==> src/rtl/mdu_hilo_pkg.sv <==
// Shared constants and FSM state encoding for the HI/LO multiply/divide unit.
package mdu_hilo_pkg;
  localparam int WIDTH = 32;
  localparam int CNT_W = 6;
  localparam int ITER  = 32;

  typedef enum logic [1:0] {
    ST_IDLE = 2'd0,
    ST_MUL  = 2'd1,
    ST_DIV  = 2'd2,
    ST_FIX  = 2'd3
  } state_t;
endpackage

==> src/rtl/mdu_sign_fix.sv <==
// Conditional two's-complement negate, used for operand magnitudes and result sign correction.
module mdu_sign_fix #(
  parameter int W = 32
) (
  input  logic [W-1:0] i_val,
  input  logic         i_neg,
  output logic [W-1:0] o_val
);
  assign o_val = i_neg ? ((~i_val) + {{(W-1){1'b0}}, 1'b1}) : i_val;
endmodule

==> src/rtl/mdu_hilo.sv <==
// Iterative radix-2 shift-add multiplier / restoring divider owning the HI/LO registers.
module mdu_hilo
  import mdu_hilo_pkg::*;
(
  input  logic             CLK,
  input  logic             RST,
  input  logic             START,
  input  logic             DIV_START,
  input  logic             SIGNED,
  input  logic [WIDTH-1:0] A,
  input  logic [WIDTH-1:0] B,
  input  logic             hi_lo_write_en,
  input  logic             hi_lo_reg_control,
  output logic [WIDTH-1:0] HI,
  output logic [WIDTH-1:0] LO,
  output logic             BUSY,
  output logic             DONE,
  output logic             divide_zero
);
  localparam logic [CNT_W-1:0] LAST_ITER = CNT_W'(ITER - 1);

  state_t             r_state;
  logic [CNT_W-1:0]   r_cnt;
  logic [2*WIDTH-1:0] r_acc;
  logic [WIDTH-1:0]   r_opb;
  logic               r_op_div;
  logic               r_neg_res;
  logic               r_neg_rem;
  logic [WIDTH-1:0]   r_hi;
  logic [WIDTH-1:0]   r_lo;
  logic               r_busy;
  logic               r_done;
  logic               r_dz;

  logic [WIDTH-1:0]   w_a_mag;
  logic [WIDTH-1:0]   w_b_mag;
  logic [WIDTH:0]     w_mul_sum;
  logic [2*WIDTH-1:0] w_mul_next;
  logic [WIDTH:0]     w_div_shift;
  logic [WIDTH:0]     w_div_diff;
  logic [2*WIDTH-1:0] w_div_next;
  logic [2*WIDTH-1:0] w_acc_next;
  logic [2*WIDTH-1:0] w_prod_fix;
  logic [WIDTH-1:0]   w_quo_fix;
  logic [WIDTH-1:0]   w_rem_fix;

  mdu_sign_fix #(.W(WIDTH)) u_mag_a (
    .i_val(A), .i_neg(SIGNED & A[WIDTH-1]), .o_val(w_a_mag)
  );
  mdu_sign_fix #(.W(WIDTH)) u_mag_b (
    .i_val(B), .i_neg(SIGNED & B[WIDTH-1]), .o_val(w_b_mag)
  );
  mdu_sign_fix #(.W(2*WIDTH)) u_fix_prod (
    .i_val(r_acc), .i_neg(r_neg_res), .o_val(w_prod_fix)
  );
  mdu_sign_fix #(.W(WIDTH)) u_fix_quo (
    .i_val(r_acc[WIDTH-1:0]), .i_neg(r_neg_res), .o_val(w_quo_fix)
  );
  mdu_sign_fix #(.W(WIDTH)) u_fix_rem (
    .i_val(r_acc[2*WIDTH-1:WIDTH]), .i_neg(r_neg_rem), .o_val(w_rem_fix)
  );

  // Multiply step: r_acc = {partial product, remaining multiplier bits}, shifted right each edge.
  assign w_mul_sum  = {1'b0, r_acc[2*WIDTH-1:WIDTH]}
                    + (r_acc[0] ? {1'b0, r_opb} : {(WIDTH+1){1'b0}});
  assign w_mul_next = {w_mul_sum, r_acc[WIDTH-1:1]};

  // Divide step: r_acc = {remainder, dividend/quotient}; the shifted remainder never exceeds 2*divisor.
  assign w_div_shift = {r_acc[2*WIDTH-1:WIDTH], r_acc[WIDTH-1]};
  assign w_div_diff  = w_div_shift - {1'b0, r_opb};

  // Restore on borrow, otherwise keep the difference and shift in a 1 quotient bit.
  always_comb begin
    w_div_next = {2*WIDTH{1'b0}};
    if (w_div_diff[WIDTH]) begin
      w_div_next = {w_div_shift[WIDTH-1:0], r_acc[WIDTH-2:0], 1'b0};
    end else begin
      w_div_next = {w_div_diff[WIDTH-1:0], r_acc[WIDTH-2:0], 1'b1};
    end
  end

  assign w_acc_next = (r_state == ST_DIV) ? w_div_next : w_mul_next;

  // Control FSM, iteration counter, datapath accumulator and HI/LO registers.
  always_ff @(posedge CLK or negedge RST) begin
    if (!RST) begin
      r_state   <= ST_IDLE;
      r_cnt     <= {CNT_W{1'b0}};
      r_acc     <= {2*WIDTH{1'b0}};
      r_opb     <= {WIDTH{1'b0}};
      r_op_div  <= 1'b0;
      r_neg_res <= 1'b0;
      r_neg_rem <= 1'b0;
      r_hi      <= {WIDTH{1'b0}};
      r_lo      <= {WIDTH{1'b0}};
      r_busy    <= 1'b0;
      r_done    <= 1'b0;
      r_dz      <= 1'b0;
    end else begin
      r_done <= 1'b0;
      r_dz   <= 1'b0;
      case (r_state)
        ST_IDLE: begin
          if (hi_lo_write_en) begin
            if (hi_lo_reg_control) r_hi <= A;
            else                   r_lo <= A;
          end
          if (START) begin
            r_acc     <= {{WIDTH{1'b0}}, w_b_mag};
            r_opb     <= w_a_mag;
            r_op_div  <= 1'b0;
            r_neg_res <= SIGNED & (A[WIDTH-1] ^ B[WIDTH-1]);
            r_neg_rem <= SIGNED & A[WIDTH-1];
            r_cnt     <= {CNT_W{1'b0}};
            r_busy    <= 1'b1;
            r_state   <= ST_MUL;
          end else if (DIV_START) begin
            if (B == {WIDTH{1'b0}}) begin
              r_dz <= 1'b1;
            end else begin
              r_acc     <= {{WIDTH{1'b0}}, w_a_mag};
              r_opb     <= w_b_mag;
              r_op_div  <= 1'b1;
              r_neg_res <= SIGNED & (A[WIDTH-1] ^ B[WIDTH-1]);
              r_neg_rem <= SIGNED & A[WIDTH-1];
              r_cnt     <= {CNT_W{1'b0}};
              r_busy    <= 1'b1;
              r_state   <= ST_DIV;
            end
          end
        end
        ST_MUL, ST_DIV: begin
          r_acc <= w_acc_next;
          r_cnt <= r_cnt + CNT_W'(1);
          if (r_cnt == LAST_ITER) r_state <= ST_FIX;
        end
        ST_FIX: begin
          if (r_op_div) begin
            r_hi <= w_rem_fix;
            r_lo <= w_quo_fix;
          end else begin
            r_hi <= w_prod_fix[2*WIDTH-1:WIDTH];
            r_lo <= w_prod_fix[WIDTH-1:0];
          end
          r_done  <= 1'b1;
          r_busy  <= 1'b0;
          r_cnt   <= {CNT_W{1'b0}};
          r_state <= ST_IDLE;
        end
        default: begin
          r_busy  <= 1'b0;
          r_state <= ST_IDLE;
        end
      endcase
    end
  end

  assign HI          = r_hi;
  assign LO          = r_lo;
  assign BUSY        = r_busy;
  assign DONE        = r_done;
  assign divide_zero = r_dz;
endmodule

==> config.mk <==
export PLATFORM = asap7
export DESIGN_NAME = mdu_hilo
export DESIGN_NICKNAME = d
export VERILOG_FILES = /design/src/rtl/mdu_hilo_pkg.sv /design/src/rtl/mdu_sign_fix.sv /design/src/rtl/mdu_hilo.sv
export SDC_FILE = /design/constraint.sdc
export NUM_CORES = 1
export LEC_CHECK = 0
export BUFFER_PORTS_ARGS = -buffer_cell BUFx2_ASAP7_75t_R
export CORE_UTILIZATION = 35
export CORNER = TC
export CTS_CLUSTER_SIZE = 25
export DETAILED_ROUTE_END_ITERATION = 8
export PLACE_DENSITY = 0.56
export SYNTH_ARGS = -nofsm -noshare
export SYNTH_HDL_FRONTEND = slang
export SYNTH_HIERARCHICAL = 1
export SYNTH_MINIMUM_KEEP_SIZE = 0
export SYNTH_SLANG_ARGS = --single-unit
==> constraint.sdc <==
# times in ps, capacitances in fF
create_clock -name CLK -period 650 [get_ports CLK]
set_input_delay 97.5 -clock CLK [delete_from_list [all_inputs] [get_ports CLK]]
set_output_delay 97.5 -clock CLK [all_outputs]
set_load 1 [all_outputs]
Yosys cells after proc, flatten, opt, wreduce, memory -nomap -nowiden
Index checks and enable logic that the tools add are counted.
{ "word_totals": {"register_bits": 174, "input_bits": 71, "output_inout_bits": 67, "elab_cells": 101} }
{ "op_classes": {"n_addsub": 8, "eq_ne": 11, "mux": 48, "bitwise": 9, "reduce_logical": 13} }
{ "ops": {"columns": ["op", "count"], "rows": [
  ["$mux 32", 14],
  ["$mux 64", 6],
  ["$add 32x1->32 const B", 4],
  ["$not 32->32", 4],
  ["$pmux 32 s2", 2],
  ["$pmux 64 s2", 1],
  ["$add 64x1->64 const B", 1],
  ["$not 64->64", 1],
  ["$add 32x32->33", 1],
  ["$sub 33x32->33", 1],
  ["$logic_not 32->1", 1],
  ["$mux 6", 3],
  ["$pmux 6 s3", 1],
  ["$reduce_and 3->1", 6],
  ["$mux 1", 15],
  ["$ne 2x2->1 const B", 5],
  ["$mux 2", 4],
  ["$add 6x1->6 const B", 1],
  ["$eq 6x5->1 const B", 1],
  ["$ne 3x3->1 const B", 2],
  ["$pmux 2 s3", 1],
  ["$reduce_bool 2->1", 3],
  ["$eq 2x2->1 const B", 2],
  ["$and 1x1->1", 3],
  ["6 further kinds", 6]
]} }

Logic depth before layout (Yosys ltp)
Gate-level depths: netlist of the first run.
{ "logic_depth": {"ltp_word": 7, "depth_mapped": 17, "mapped_depth_nobuf": 12} }

Modules after synthesis
Netlist of the first run, hierarchy kept.
{ "by_module_without_submodules": {"columns": ["mod", "n_inst", "cells_per_inst", "area_per_inst_um2", "seq_area_each_um2"], "rows": [
  ["mdu_hilo", 1, 2007, 248.064, 65.960],
  ["mdu_sign_fix (u_fix_quo ...)", 4, 108, 13.151, 0.000],
  ["mdu_sign_fix (u_fix_prod)", 1, 242, 27.994, 0.000]
]} }

Worst setup path after synthesis of the first run
Ideal clock, no wire load.
{ "synth_timing": {"kind": "register to register", "start": "register r_acc[0]", "end": "register r_acc[47]", "setup_ps": 8.5, "t_arrival_ps": 607.1, "t_required_ps": 641.5, "path_slack_ps": 34.4, "stages_incl_launch_ff": 18, "n_path_buf": 5, "path_cell_list": "DFFASRHQNx1 BUFx2 BUFx2 BUFx2 BUFx2 BUFx2 OR2x2 FAx1 INVx1 AO21x1 AO221x1 AO21x1 AO22x1 OA31x2 OR3x1 OA211x2 XNOR2x2 AO222x2"} }
{ "synth_via": {"elab_chain_cells": 4} }
{ "synth_rtl": {"columns": ["element", "line", "rtl"], "rows": [
  ["from (decl)", "mdu_hilo.sv:24", "logic [2*WIDTH-1:0] r_acc;"],
  ["from (signal assigned)", "mdu_hilo.sv:89", "r_acc <= {2*WIDTH{1'b0}};"],
  ["from (signal assigned)", "mdu_hilo.sv:109", "r_acc <= {{WIDTH{1'b0}}, w_b_mag};"],
  ["from (signal assigned)", "mdu_hilo.sv:121", "r_acc <= {{WIDTH{1'b0}}, w_a_mag};"],
  ["$mux 32", "mdu_hilo.sv:65", "+ (r_acc[0] ? {1'b0, r_opb} : {(WIDTH+1){1'b0}});"],
  ["$add 32x32->33", "mdu_hilo.sv:65", null],
  ["$mux 64", "mdu_hilo.sv:82", "assign w_acc_next = (r_state == ST_DIV) ? w_div_next : w_mul_next;"],
  ["$pmux 64 s2", "mdu_hilo.sv:102", "case (r_state)"]
]} }
No other way between the ends.
A chain may end at the register's enable or synchronous reset.

Worst setup path in the final report of the first run
{ "layout_timing": {"start": "register r_acc[48]", "end": "register r_acc[59]"} }
{ "layout_via": {"elab_chain_cells": 4, "word_cells_on_any_way": 5} }
{ "layout_rtl": {"columns": ["element", "line", "rtl"], "rows": [
  ["$sub 33x32->33", "mdu_hilo.sv:70", "assign w_div_diff = w_div_shift - {1'b0, r_opb};"],
  ["$mux 64", "mdu_hilo.sv:75", "if (w_div_diff[WIDTH]) begin"],
  ["$mux 64 *", "mdu_hilo.sv:82", null],
  ["$pmux 64 s2 *", "mdu_hilo.sv:102", null]
]} }
Every way passes the cells marked *; elsewhere a longest branch is shown, timed or not.

==> flow_metrics.env, run 1 <==
export IMPL_status="completed"
export IMPL_finalSetupTns_ps=0
export IMPL_diodes=0
export IMPL_required_ps=715
export IMPL_reg2reg_depth=10
export IMPL_multi_input_comb_area_um2=235.0
export IMPL_dp_hpwl_mm=7.724
export IMPL_worst_path_largest_cell_delay_ps=95
export IMPL_seqCellArea_um2=65.96
export IMPL_m2_length_mm=3.845
export IMPL_clkTransAtPathRegs_ps=16
export IMPL_hold_viol=0
export IMPL_crit_slowest_cell="DFFASRHQNx1"
export IMPL_slew_viol_final=0
export IMPL_initial_core_util=0.3524
export IMPL_r2r_slack_ps=109
export IMPL_grt_pass1_vias=23730
export IMPL_start_kind="flip-flop"
export IMPL_worstSkewPairLatency_ps=93
export IMPL_m4_length_mm=1.039
export IMPL_crit_type="reg -> reg"
export IMPL_vias=27430
export IMPL_cts_repair_resize_count=0
export IMPL_hold_class="in -> async"
export IMPL_ys_warn_count=37
export IMPL_cp_cell_sequence="INVx1 -> OA211x2 -> OA21x2 -> OAI21x1 -> AO21x1 -> AND4x2 -> OR2x6 -> OA21x2 -> XNOR2x1 -> AO221x2"
export IMPL_p_total_mw=4.836
export IMPL_synth_seq_area_share=0.2007
export IMPL_ys_types=55
export IMPL_max_freq_mhz=1849
export IMPL_drv_cap=0
export IMPL_rsz0062_at_grt="no"
export IMPL_cellLeakagePower_nw=260.4
export IMPL_clockBufferDepth=2
export IMPL_cts_tree="done"
export IMPL_syn_area_um2=328.7
export IMPL_die_h_um=32.64
export IMPL_fill_cells=4664
export IMPL_clock_sinks=174
export IMPL_syn_inst=2681
export IMPL_power_density_nw_per_um2=13720
export IMPL_num_nets_final=2935
export IMPL_drc_errors=0
export IMPL_vdd_ir_drop_max_mv=4.699
export IMPL_drtIter0Drc=831
export IMPL_dieArea_um2=1066
export IMPL_drive_gt1_frac=0.4223
export IMPL_period_minus_slack_ps=540.8
export IMPL_tightest_slew_ps=285.8
export IMPL_io_buffers=137
export IMPL_critPathMostFrequentCell="OA21x2"
export IMPL_arrival_ps=606
export IMPL_vias_per_cell=8.685
export IMPL_grt_max_degree=124
export IMPL_io_pins=138
export IMPL_fin_worst_skew_ps=12.12
export IMPL_wl_per_cell_um=3.189
export IMPL_area_growth_pct=7.258
export IMPL_slew_headroom=0.1070
export IMPL_ys_ff_latch=174
export IMPL_die_x_um=32.64
export IMPL_cts_buffers_inserted=17
export IMPL_m3WireLength_mm=4.951
export IMPL_track_usage=0.1099
export IMPL_grt_pass1_wl_mm=14.46
export IMPL_gp_congestion=0.6101
export IMPL_cts_hold_buf=0
export IMPL_grt_overflow=0
export IMPL_end_kind="flip-flop"
export IMPL_coreArea_um2=932.5
export IMPL_rows=113
export IMPL_avgSynthCellArea_um2=0.1226
export IMPL_post_cts_setup_buffer_count=0
export IMPL_setup_viol=0
export IMPL_detail_route_antenna_nets=0
export IMPL_drt_pass1_iterations=4
export IMPL_post_route_period_util=0.8320
export IMPL_h_tree_depth=4
export IMPL_root_buffer="BUFx8"
export IMPL_cp_max_fo=33
export IMPL_drt_total_wl_mm=10.07
[worst paths after layout]
path | from | end
setup / recovery | r_acc[48] | r_acc[59]
hold / removal | RST | HI[24]
setup reg to reg | r_acc[48] | r_acc[59]
hold reg to reg | LO[0] | LO[0]
max in group asynchronous | RST | r_opb[10]
min in group CLK | DIV_START | divide_zero
[flip-flops by register name, indices dropped and copies added, names as in the netlist, 2 cells and up]
register / flops
HI: 32
LO: 32
r_acc: 64
r_cnt: 6
r_opb: 32
r_state: 2
[stage by stage]
| stage | hold slack, ps | worst slack (ps) | utilization | cells | cell area, µm² |
|---|---|---|---|---|---|
| after detailed placement | 56.74 | 88.51 | 0.3682 | 3126 | 343.3 |
| after global routing | 5.634 | 99.87 | 0.3780 | 3158 | 352.5 |
| final | 11.25 | 109.2 | 0.3780 | 3158 | 352.5 |
| after global placement | 56.60 | 88.63 | 0.3678 | 3124 | 343.0 |
| after CTS | 13.26 | 124.7 | 0.3780 | 3158 | 352.5 |
| after floorplan | 54.75 | 34.39 | - | 2854 | 336.2 |
[cell usage in the layout, fill, tap and decap left out, drive strengths merged, types with 40 or more instances in the layout]
| cell | Yosys | routed |
|---|---|---|
| XOR2 | 146 | 146 |
| OR4 | 146 | 146 |
| AO22 | 40 | 40 |
| OAI21 | 87 | 87 |
| INV | 269 | 273 |
| OR2 | 117 | 117 |
| AND2 | 107 | 107 |
| BUF | 192 | 201 |
| DFFASRHQN | 174 | 174 |
| NAND2 | 213 | 213 |
| TIEHI | 1 | 174 |
| AOI21 | 60 | 60 |
| OA211 | 154 | 154 |
| OR5 | 47 | 47 |
| OA21 | 184 | 184 |
| AO21 | 75 | 75 |
| XNOR2 | 194 | 194 |
| AND3 | 44 | 44 |
| OR3 | 189 | 189 |
| NOR2 | 75 | 75 |
[cells by family after synthesis]
logic type                 after synthesis  share of synthesized area
AOI/OAI and AO/OA                      723                     0.2654
buffers and inverters                  461                    0.08429
xor gates and xnor gates               340                     0.1677
and+or+nand+nor                        951                     0.2690
adders and majority gates               31                    0.01282
DFF                                    174                     0.2007
other                                    1                  0.0001331
[worst max-delay path, delay by kind of cell (launching register included)]
kind	cells	cell delay, ps
XOR/XNOR	1	22
flip-flops	1	95
AND/OR/NAND/NOR	2	85
AO/OA/AOI/OAI	6	205
buffers and inverters	1	81
[cell type report]
class / instances / share of cell area
timing repair buffer: 181 / 0.04086
tap: 283 / 0.02341
multi-input combinational: 2045 / 0.6665
inverter: 269 / 0.03445
sequential: 174 / 0.1871
clock buffer: 20 / 0.01679
tie: 174 / 0.02159
clock inverter: 12 / 0.009265
[synthesized netlist by cell type (all sizes together)]
library cell	instances	area share
AND2	107	0.031
AND3	44	0.012
AND4	9	0.0028
AO21	75	0.020
AO211	7	0.0050
AO22	40	0.016
AO221	16	0.0072
AO222	22	0.012
AO31	2	0.0014
AO32	16	0.0057
AOI21	60	0.021
AOI211	2	0.0011
AOI22	6	0.0027
AOI221	1	0.00062
BUF	192	0.047
DFFASRHQN	174	0.20
FA	2	0.0012
INV	269	0.037
MAJ	29	0.012
NAND2	213	0.057
NAND3	3	0.0015
NOR2	75	0.020
NOR3	1	0.00049
OA21	184	0.057
OA211	154	0.055
OA22	6	0.0027
OA222	4	0.0021
OA31	32	0.021
OA33	4	0.0018
OAI21	87	0.031
OAI22	5	0.0022
OR2	117	0.031
OR3	189	0.050
OR4	146	0.046
OR5	47	0.017
TIEHI	1	0.00013
XNOR2	194	0.096
XOR2	146	0.072
[per-layer routing]
| layer | GRT usage | vias to the layer above |
|---|---|---|
| M1 | - | 9567 |
| M2 | 0.2589 | 15620 |
| M3 | 0.2249 | 2032 |
| M4 | 0.02955 | 198 |
| M5 | 0.02058 | 4 |
| M6 | 0 | 2 |
| M7 | 0 | - |
[report_power, final]
part | switching [mW] | leakage [nW] | internal, mW | total, mW
logic | 1.75 | 218 | 1.87 | 3.62
registers | 0.262 | 30.6 | 0.569 | 0.831
clock network | 0.173 | 11.8 | 0.212 | 0.385
No activity file was read; power rests on OpenSTA's default activity.
==> run 2, diff against run 1 <==
- PLACE_DENSITY: 0.56 -> 0.58
- clock period: 650 -> 440 ps (I/O delays scaled with it)
==> run 2 against run 1 <==
  * The run now ends with negative setup slack unresolved
  * First-iteration DRC count fell by 18%
  * Register-to-register slack got worse by 140 ps
  * Sequential power up 30%
  * Flip-flop and latch count unchanged
  * Final cell count up 11%
  * Clock-buffer cell count is 1 higher
  * Worst hold slack gained 5.8 ps
  * Maximum frequency rose by 16%
  * Sequential share of layout area is 1.6 points lower
==> flow_metrics.env, run 2 (synthesized netlist as in run 1, its figures left out) <==
export IMPL_status="finished, violations left"
export IMPL_violations="negative setup slack"
export IMPL_io_pins=138
export IMPL_final_common_cell="BUFx3"
export IMPL_drt_total_wl_mm=10.39
export IMPL_power_frac_clock=0.068
export IMPL_max_freq_mhz=2146
export IMPL_hold_viol=0
export IMPL_critPathMostFrequentCell="OA21x2"
export IMPL_num_nets_final=3267
export IMPL_vias=28470
export IMPL_drv_cap=0
export IMPL_start_kind="flip-flop"
export IMPL_io_buffers=137
export IMPL_grt_max_degree=94
export IMPL_cp_max_fo=5
export IMPL_vdd_ir_drop_max_mv=6.911
export IMPL_finalSetupTns_ps=-488.5
export IMPL_area_growth_pct=17.24
export IMPL_die_h_um=32.64
export IMPL_gp_congestion=0.6313
export IMPL_cts_buffers_inserted=17
export IMPL_cellLeakagePower_nw=312.4
export IMPL_die_x_um=32.64
export IMPL_coreArea_um2=932.5
export IMPL_track_usage=0.1139
export IMPL_clockBufferDepth=2
export IMPL_h_tree_depth=4
export IMPL_arrival_ps=528
export IMPL_placed_cell_area_um2=371.8
export IMPL_crit_slowest_cell="DFFASRHQNx1"
export IMPL_pwr_share_comb=0.794
export IMPL_end_kind="flip-flop"
export IMPL_top_register="r_acc"
export IMPL_detail_route_antenna_nets=0
export IMPL_wl_per_cell_um=2.977
export IMPL_clock_sinks=174
export IMPL_required_ps=502
export IMPL_worstSkewPairLatency_ps=86
export IMPL_dieArea_um2=1066
export IMPL_drive_gt1_frac=0.4861
export IMPL_power_density_nw_per_um2=20320
export IMPL_worst_path_largest_cell_delay_ps=79
export IMPL_setup_viol=53
export IMPL_cp_cell_sequence="OR3x1 -> FAx1 -> INVx1 -> AO21x1 -> AO221x1 -> AO21x1 -> AO22x2 -> OA21x2 -> OA21x2 -> OA21x2 -> XNOR2x2 -> AO221x2"
export IMPL_grt_pass1_vias=24190
export IMPL_largest_reg_flops=64
export IMPL_vias_per_cell=8.156
export IMPL_p_total_mw=7.830
export IMPL_initial_core_util=0.3524
export IMPL_crit_type="reg -> reg"
export IMPL_root_buffer="BUFx8"
export IMPL_switching_power_mw=3.357
export IMPL_hold_class="in -> async"
export IMPL_tightest_slew_ps=169.1
export IMPL_dp_slack_ps=-28.12
export IMPL_post_route_period_util=1.059
export IMPL_netSwitchingFraction=0.4287
export IMPL_grt_pass1_wl_mm=14.92
export IMPL_rsz0062_at_grt="yes"
export IMPL_pwr_share_seq=0.138
export IMPL_drt_pass1_iterations=4
export IMPL_post_place_cells=3416
export IMPL_fin_cells=3490
export IMPL_period_minus_slack_ps=465.9
export IMPL_fin_area_um2=385.3
export IMPL_worst_slack_ps=-25.88
export IMPL_rows=113
export IMPL_drc_errors=0
export IMPL_slew_viol_final=0
export IMPL_dp_hpwl_mm=8.253
export IMPL_cts_tree="done"
export IMPL_final_cell_mix="BUFx3, INVx1, NAND2x1"
export IMPL_drtIter0Drc=685
export IMPL_diodes=0
export IMPL_fin_worst_skew_ps=7.646
export IMPL_critPathTopFamily="compound AO/OA/AOI/OAI gates"
export IMPL_grt_overflow=0
export IMPL_intPower_mw=4.473
export IMPL_slew_headroom=0.4715
export IMPL_clkTransAtPathRegs_ps=16
export IMPL_path_buf_inv=1
[run 2: cell types whose count changed in the layout (fill, tap and decap cells not counted), moves of 4 or more]
cell	before	now
INVx5	0	5
AND2x2	90	86
BUFx6f	5	52
BUFx3	37	306
BUFx2	136	140
AND2x4	17	21
CKINVDCx10	4	0
BUFx12f	0	5
[run 2: power groups by stage]
stage	sequential, mW	clock, mW	combinational [mW]
floorplan	0.984	0	4.90
global placement	1.09	0	6.00
detailed placement	1.09	0	6.02
CTS	1.08	0.536	6.08
global route	1.10	0.554	6.44
finish	1.08	0.534	6.21
[run 2: metal layers]
metal	vias to the layer above	routed length [µm]	track usage	part of all wire
M6	0	0	0	0
M7	-	0	0	0
M4	166	1107	0.03030	0.11
M3	1893	5088	0.2307	0.49
M1	10230	-	-	-
M5	0	221	0.02013	0.021
M2	16180	3972	0.2724	0.38
[run 2: worst paths after layout]
check                           from     endpoint  slack (ps)  cells after the start
setup / recovery            r_acc[0]    r_acc[59]         -26                     12
hold / removal                   RST    r_opb[26]          17                      3
setup reg to reg            r_acc[0]    r_acc[59]         -26                     12
hold reg to reg               HI[19]       HI[19]          56                      1
max in group asynchronous        RST       LO[17]         321                      4
min in group CLK           DIV_START  divide_zero          21                      3
[run 2: area by class of cell]
cell class | count | area [µm²]
Sequential cell | 174 | 65.96
Timing Repair Buffer | 513 | 47.92
Clock inverter | 11 | 1.793
Tap cell | 283 | 8.252
Clock buffer | 21 | 5.963
Tie cell | 174 | 7.611
Inverter | 269 | 12.19
Fill cell | 4977 | 547.2
Multi-Input combinational cell | 2045 | 235.6
[run 2: worst min-delay path, cell delays in order]
cell and delay [ps]:
BUFx2 13, BUFx5 22, BUFx10 26
[run 2: metrics by stage]
step                hold slack, ps  utilization
global route                 12.32       0.4132
detailed placement           56.82       0.3987
finish                       17.06       0.4132
CTS                          14.30       0.4090
global placement             56.13       0.3981
floorplan                    44.84            -
[run 2: what timing repair did]
action	in CTS	in global routing
hold endpoints to repair	10	0
setup endpoints to repair	40	75
resized for setup	12	23
hold buffers	3	0
cloned	0	1
setup buffers	12	26
pin swaps	99	125
==> run 3, diff against run 2 <==
- clock period: 440 -> 425 ps (I/O delays scaled with it)
==> run 3 against run 2 <==
  * The flow still finishes with violations (negative setup slack)
  * Non-clock buffer count rose by 73
  * Clock-buffer cell count rose by 1
  * Final cell count rose by 2.1%
  * Clock power rose by 3%
  * Via count rose by 2.5%
  * Power rose by 5.9%
  * Clock skew rose by 9.5 ps
  * Maximum frequency rose by 0.76%
  * Combinational power rose by 6.9%
  * Global-route usage rose by 0.21 points
==> flow_metrics.env, run 3 (synthesized netlist as in run 1, its figures left out) <==
export IMPL_initial_core_util=0.3524
export IMPL_worst_slack_ps=-37.35
export IMPL_intPower_mw=4.763
export IMPL_drt_pass1_iterations=4
export IMPL_vias=29170
export IMPL_clkTransAtPathRegs_ps=14
export IMPL_clock_sinks=174
export IMPL_drive_gt1_frac=0.4988
export IMPL_grt_max_degree=63
export IMPL_largest_reg_flops=64
export IMPL_gp_congestion=0.6325
export IMPL_cts_buffers_inserted=17
export IMPL_crit_slowest_cell="DFFASRHQNx1"
export IMPL_final_cell_mix="BUFx3, INVx1, NAND2x1"
export IMPL_netSwitchingFraction=0.4254
export IMPL_r2r_slack_ps=-37
export IMPL_tightest_slew_ps=142.1
export IMPL_vias_per_cell=8.188
export IMPL_die_h_um=32.64
export IMPL_cts_tree="done"
export IMPL_p_total_mw=8.290
export IMPL_worst_path_largest_cell_delay_ps=65
export IMPL_rsz0062_at_grt="yes"
export IMPL_max_freq_mhz=2163
export IMPL_slew_headroom=0.5560
export IMPL_post_route_period_util=1.088
export IMPL_post_place_cells=3496
export IMPL_hold_class="in -> async"
export IMPL_h_tree_depth=4
export IMPL_finalSetupTns_ps=-994.6
export IMPL_crit_type="reg -> reg"
export IMPL_timing_rr_end="r_acc[59]"
export IMPL_area_growth_pct=19.39
export IMPL_io_pins=138
export IMPL_dieArea_um2=1066
export IMPL_cellLeakagePower_nw=321.9
export IMPL_path_buf_inv=3
export IMPL_end_kind="flip-flop"
export IMPL_setup_viol=71
export IMPL_wl_per_cell_um=2.982
export IMPL_placed_cell_area_um2=379.8
export IMPL_detail_route_antenna_nets=0
export IMPL_hold_viol=0
export IMPL_fin_area_um2=392.4
export IMPL_arrival_ps=523
export IMPL_slew_viol_final=0
export IMPL_rows=113
export IMPL_drc_errors=0
export IMPL_power_frac_clock=0.067
export IMPL_m3WireLength_mm=5.265
export IMPL_coreArea_um2=932.5
export IMPL_final_common_cell="BUFx3"
export IMPL_switching_power_mw=3.527
export IMPL_reg2reg_depth=12
export IMPL_grt_pass1_vias=24710
export IMPL_cp_cell_sequence="BUFx3 -> BUFx6f -> BUFx6f -> OR5x1 -> AND3x1 -> OR4x1 -> OR3x1 -> OA21x2 -> OA21x2 -> OA21x2 -> XNOR2x2 -> AO221x2"
export IMPL_critPathTopFamily="simple AND/OR/NAND/NOR gates"
export IMPL_required_ps=486
export IMPL_fin_worst_skew_ps=17.18
export IMPL_die_x_um=32.64
export IMPL_violations="negative setup slack"
export IMPL_pwr_share_comb=0.801
export IMPL_grt_overflow=0
export IMPL_m4_length_mm=1.138
export IMPL_whs_ps=14.85
export IMPL_dp_hpwl_mm=8.512
export IMPL_worstSkewPairLatency_ps=93
export IMPL_fin_cells=3563
export IMPL_root_buffer="BUFx8"
export IMPL_drv_cap=0
export IMPL_critPathMostFrequentCell="OA21x2"
export IMPL_pwr_share_seq=0.132
export IMPL_clockBufferDepth=2
export IMPL_cp_max_fo=13
export IMPL_start_kind="flip-flop"
export IMPL_reg2reg_from="r_acc[0]"
export IMPL_vdd_ir_drop_max_mv=7.277
export IMPL_grt_pass1_wl_mm=15.18
export IMPL_diodes=0
export IMPL_io_buffers=137
export IMPL_m2_length_mm=4.010
export IMPL_power_density_nw_per_um2=21130
export IMPL_drtIter0Drc=709
export IMPL_period_minus_slack_ps=462.4
export IMPL_top_register="r_acc"
export IMPL_drt_total_wl_mm=10.63
export IMPL_track_usage=0.1160
export IMPL_num_nets_final=3340
export IMPL_status="finished, violations left"
==> run 3: cell count changes in the layout (fill, tap and decap cells not counted), moves of 3 or more <==
cell    change
BUFx3      +59
BUFx6f     +20
BUFx10      -4
INVx5       -4
INVx1       -3
INVx2       +3
==> run 3: stage by stage <==
step                      setup WS [ps]  utilization
after floorplan                  -100.2            -
after global placement           -35.00       0.4069
after detailed placement         -34.98       0.4073
after CTS                        -35.79       0.4187
after global routing             -45.84       0.4208
final                            -37.35       0.4208
==> run 3: how the worst max path moves through the flow <==
| stage | startpoint | endpoint | slack [ps] | cells past startpoint |
|---|---|---|---|---|
| global placement | B[22] | r_acc[62] | -35 | 12 |
| finish | r_acc[0] | r_acc[59] | -37 | 12 |
| detailed placement | B[22] | r_acc[62] | -35 | 12 |
| CTS | r_acc[0] | r_acc[59] | -36 | 13 |
| global route | r_acc[0] | r_acc[59] | -46 | 13 |
| floorplan | r_acc[0] | r_acc[47] | -100 | 17 |
==> run 3: tightest hold or removal path, stage by stage <==
cell and delay [ps]:
BUFx2 13, BUFx2 16, BUFx5 32
==> run 3: cell type report <==
class,instances,area [µm²]
Fill cell,4946,540.1
Multi-Input combinational cell,2045,235.6
Sequential cell,174,65.96
Timing Repair Buffer,586,54.73
Inverter,269,12.23
Tap cell,283,8.252
Tie cell,174,7.611
Clock buffer,22,6.036
Clock inverter,10,1.925
==> run 3: timing repair <==
item / 4_1_cts / 5_1_grt
setup buffers: 11 / 20
resized for setup: 22 / 11
endpoints found under the setup margin: 73 / 80
hold buffers: 4 / 0
cloned: 1 / 1
endpoints found under the hold margin: 36 / 0
pin swaps: 141 / 88
==> run 3: power groups by stage <==
stage	registers (mW)	logic, mW	clock network, mW
finish	1.09	6.64	0.552
global route	1.11	6.86	0.575
CTS	1.10	6.54	0.558
detailed placement	1.11	6.44	0
global placement	1.11	6.43	0
floorplan	1.02	5.08	0
==> run 3: routing by layer <==
metal	vias to the layer above	global-route usage	part of all wire
M1	10380	-	-
M2	16610	0.2754	0.38
M3	2003	0.2386	0.50
M4	177	0.02969	0.11
M5	0	0.01927	0.020
M6	0	0	0
M7	-	0	0
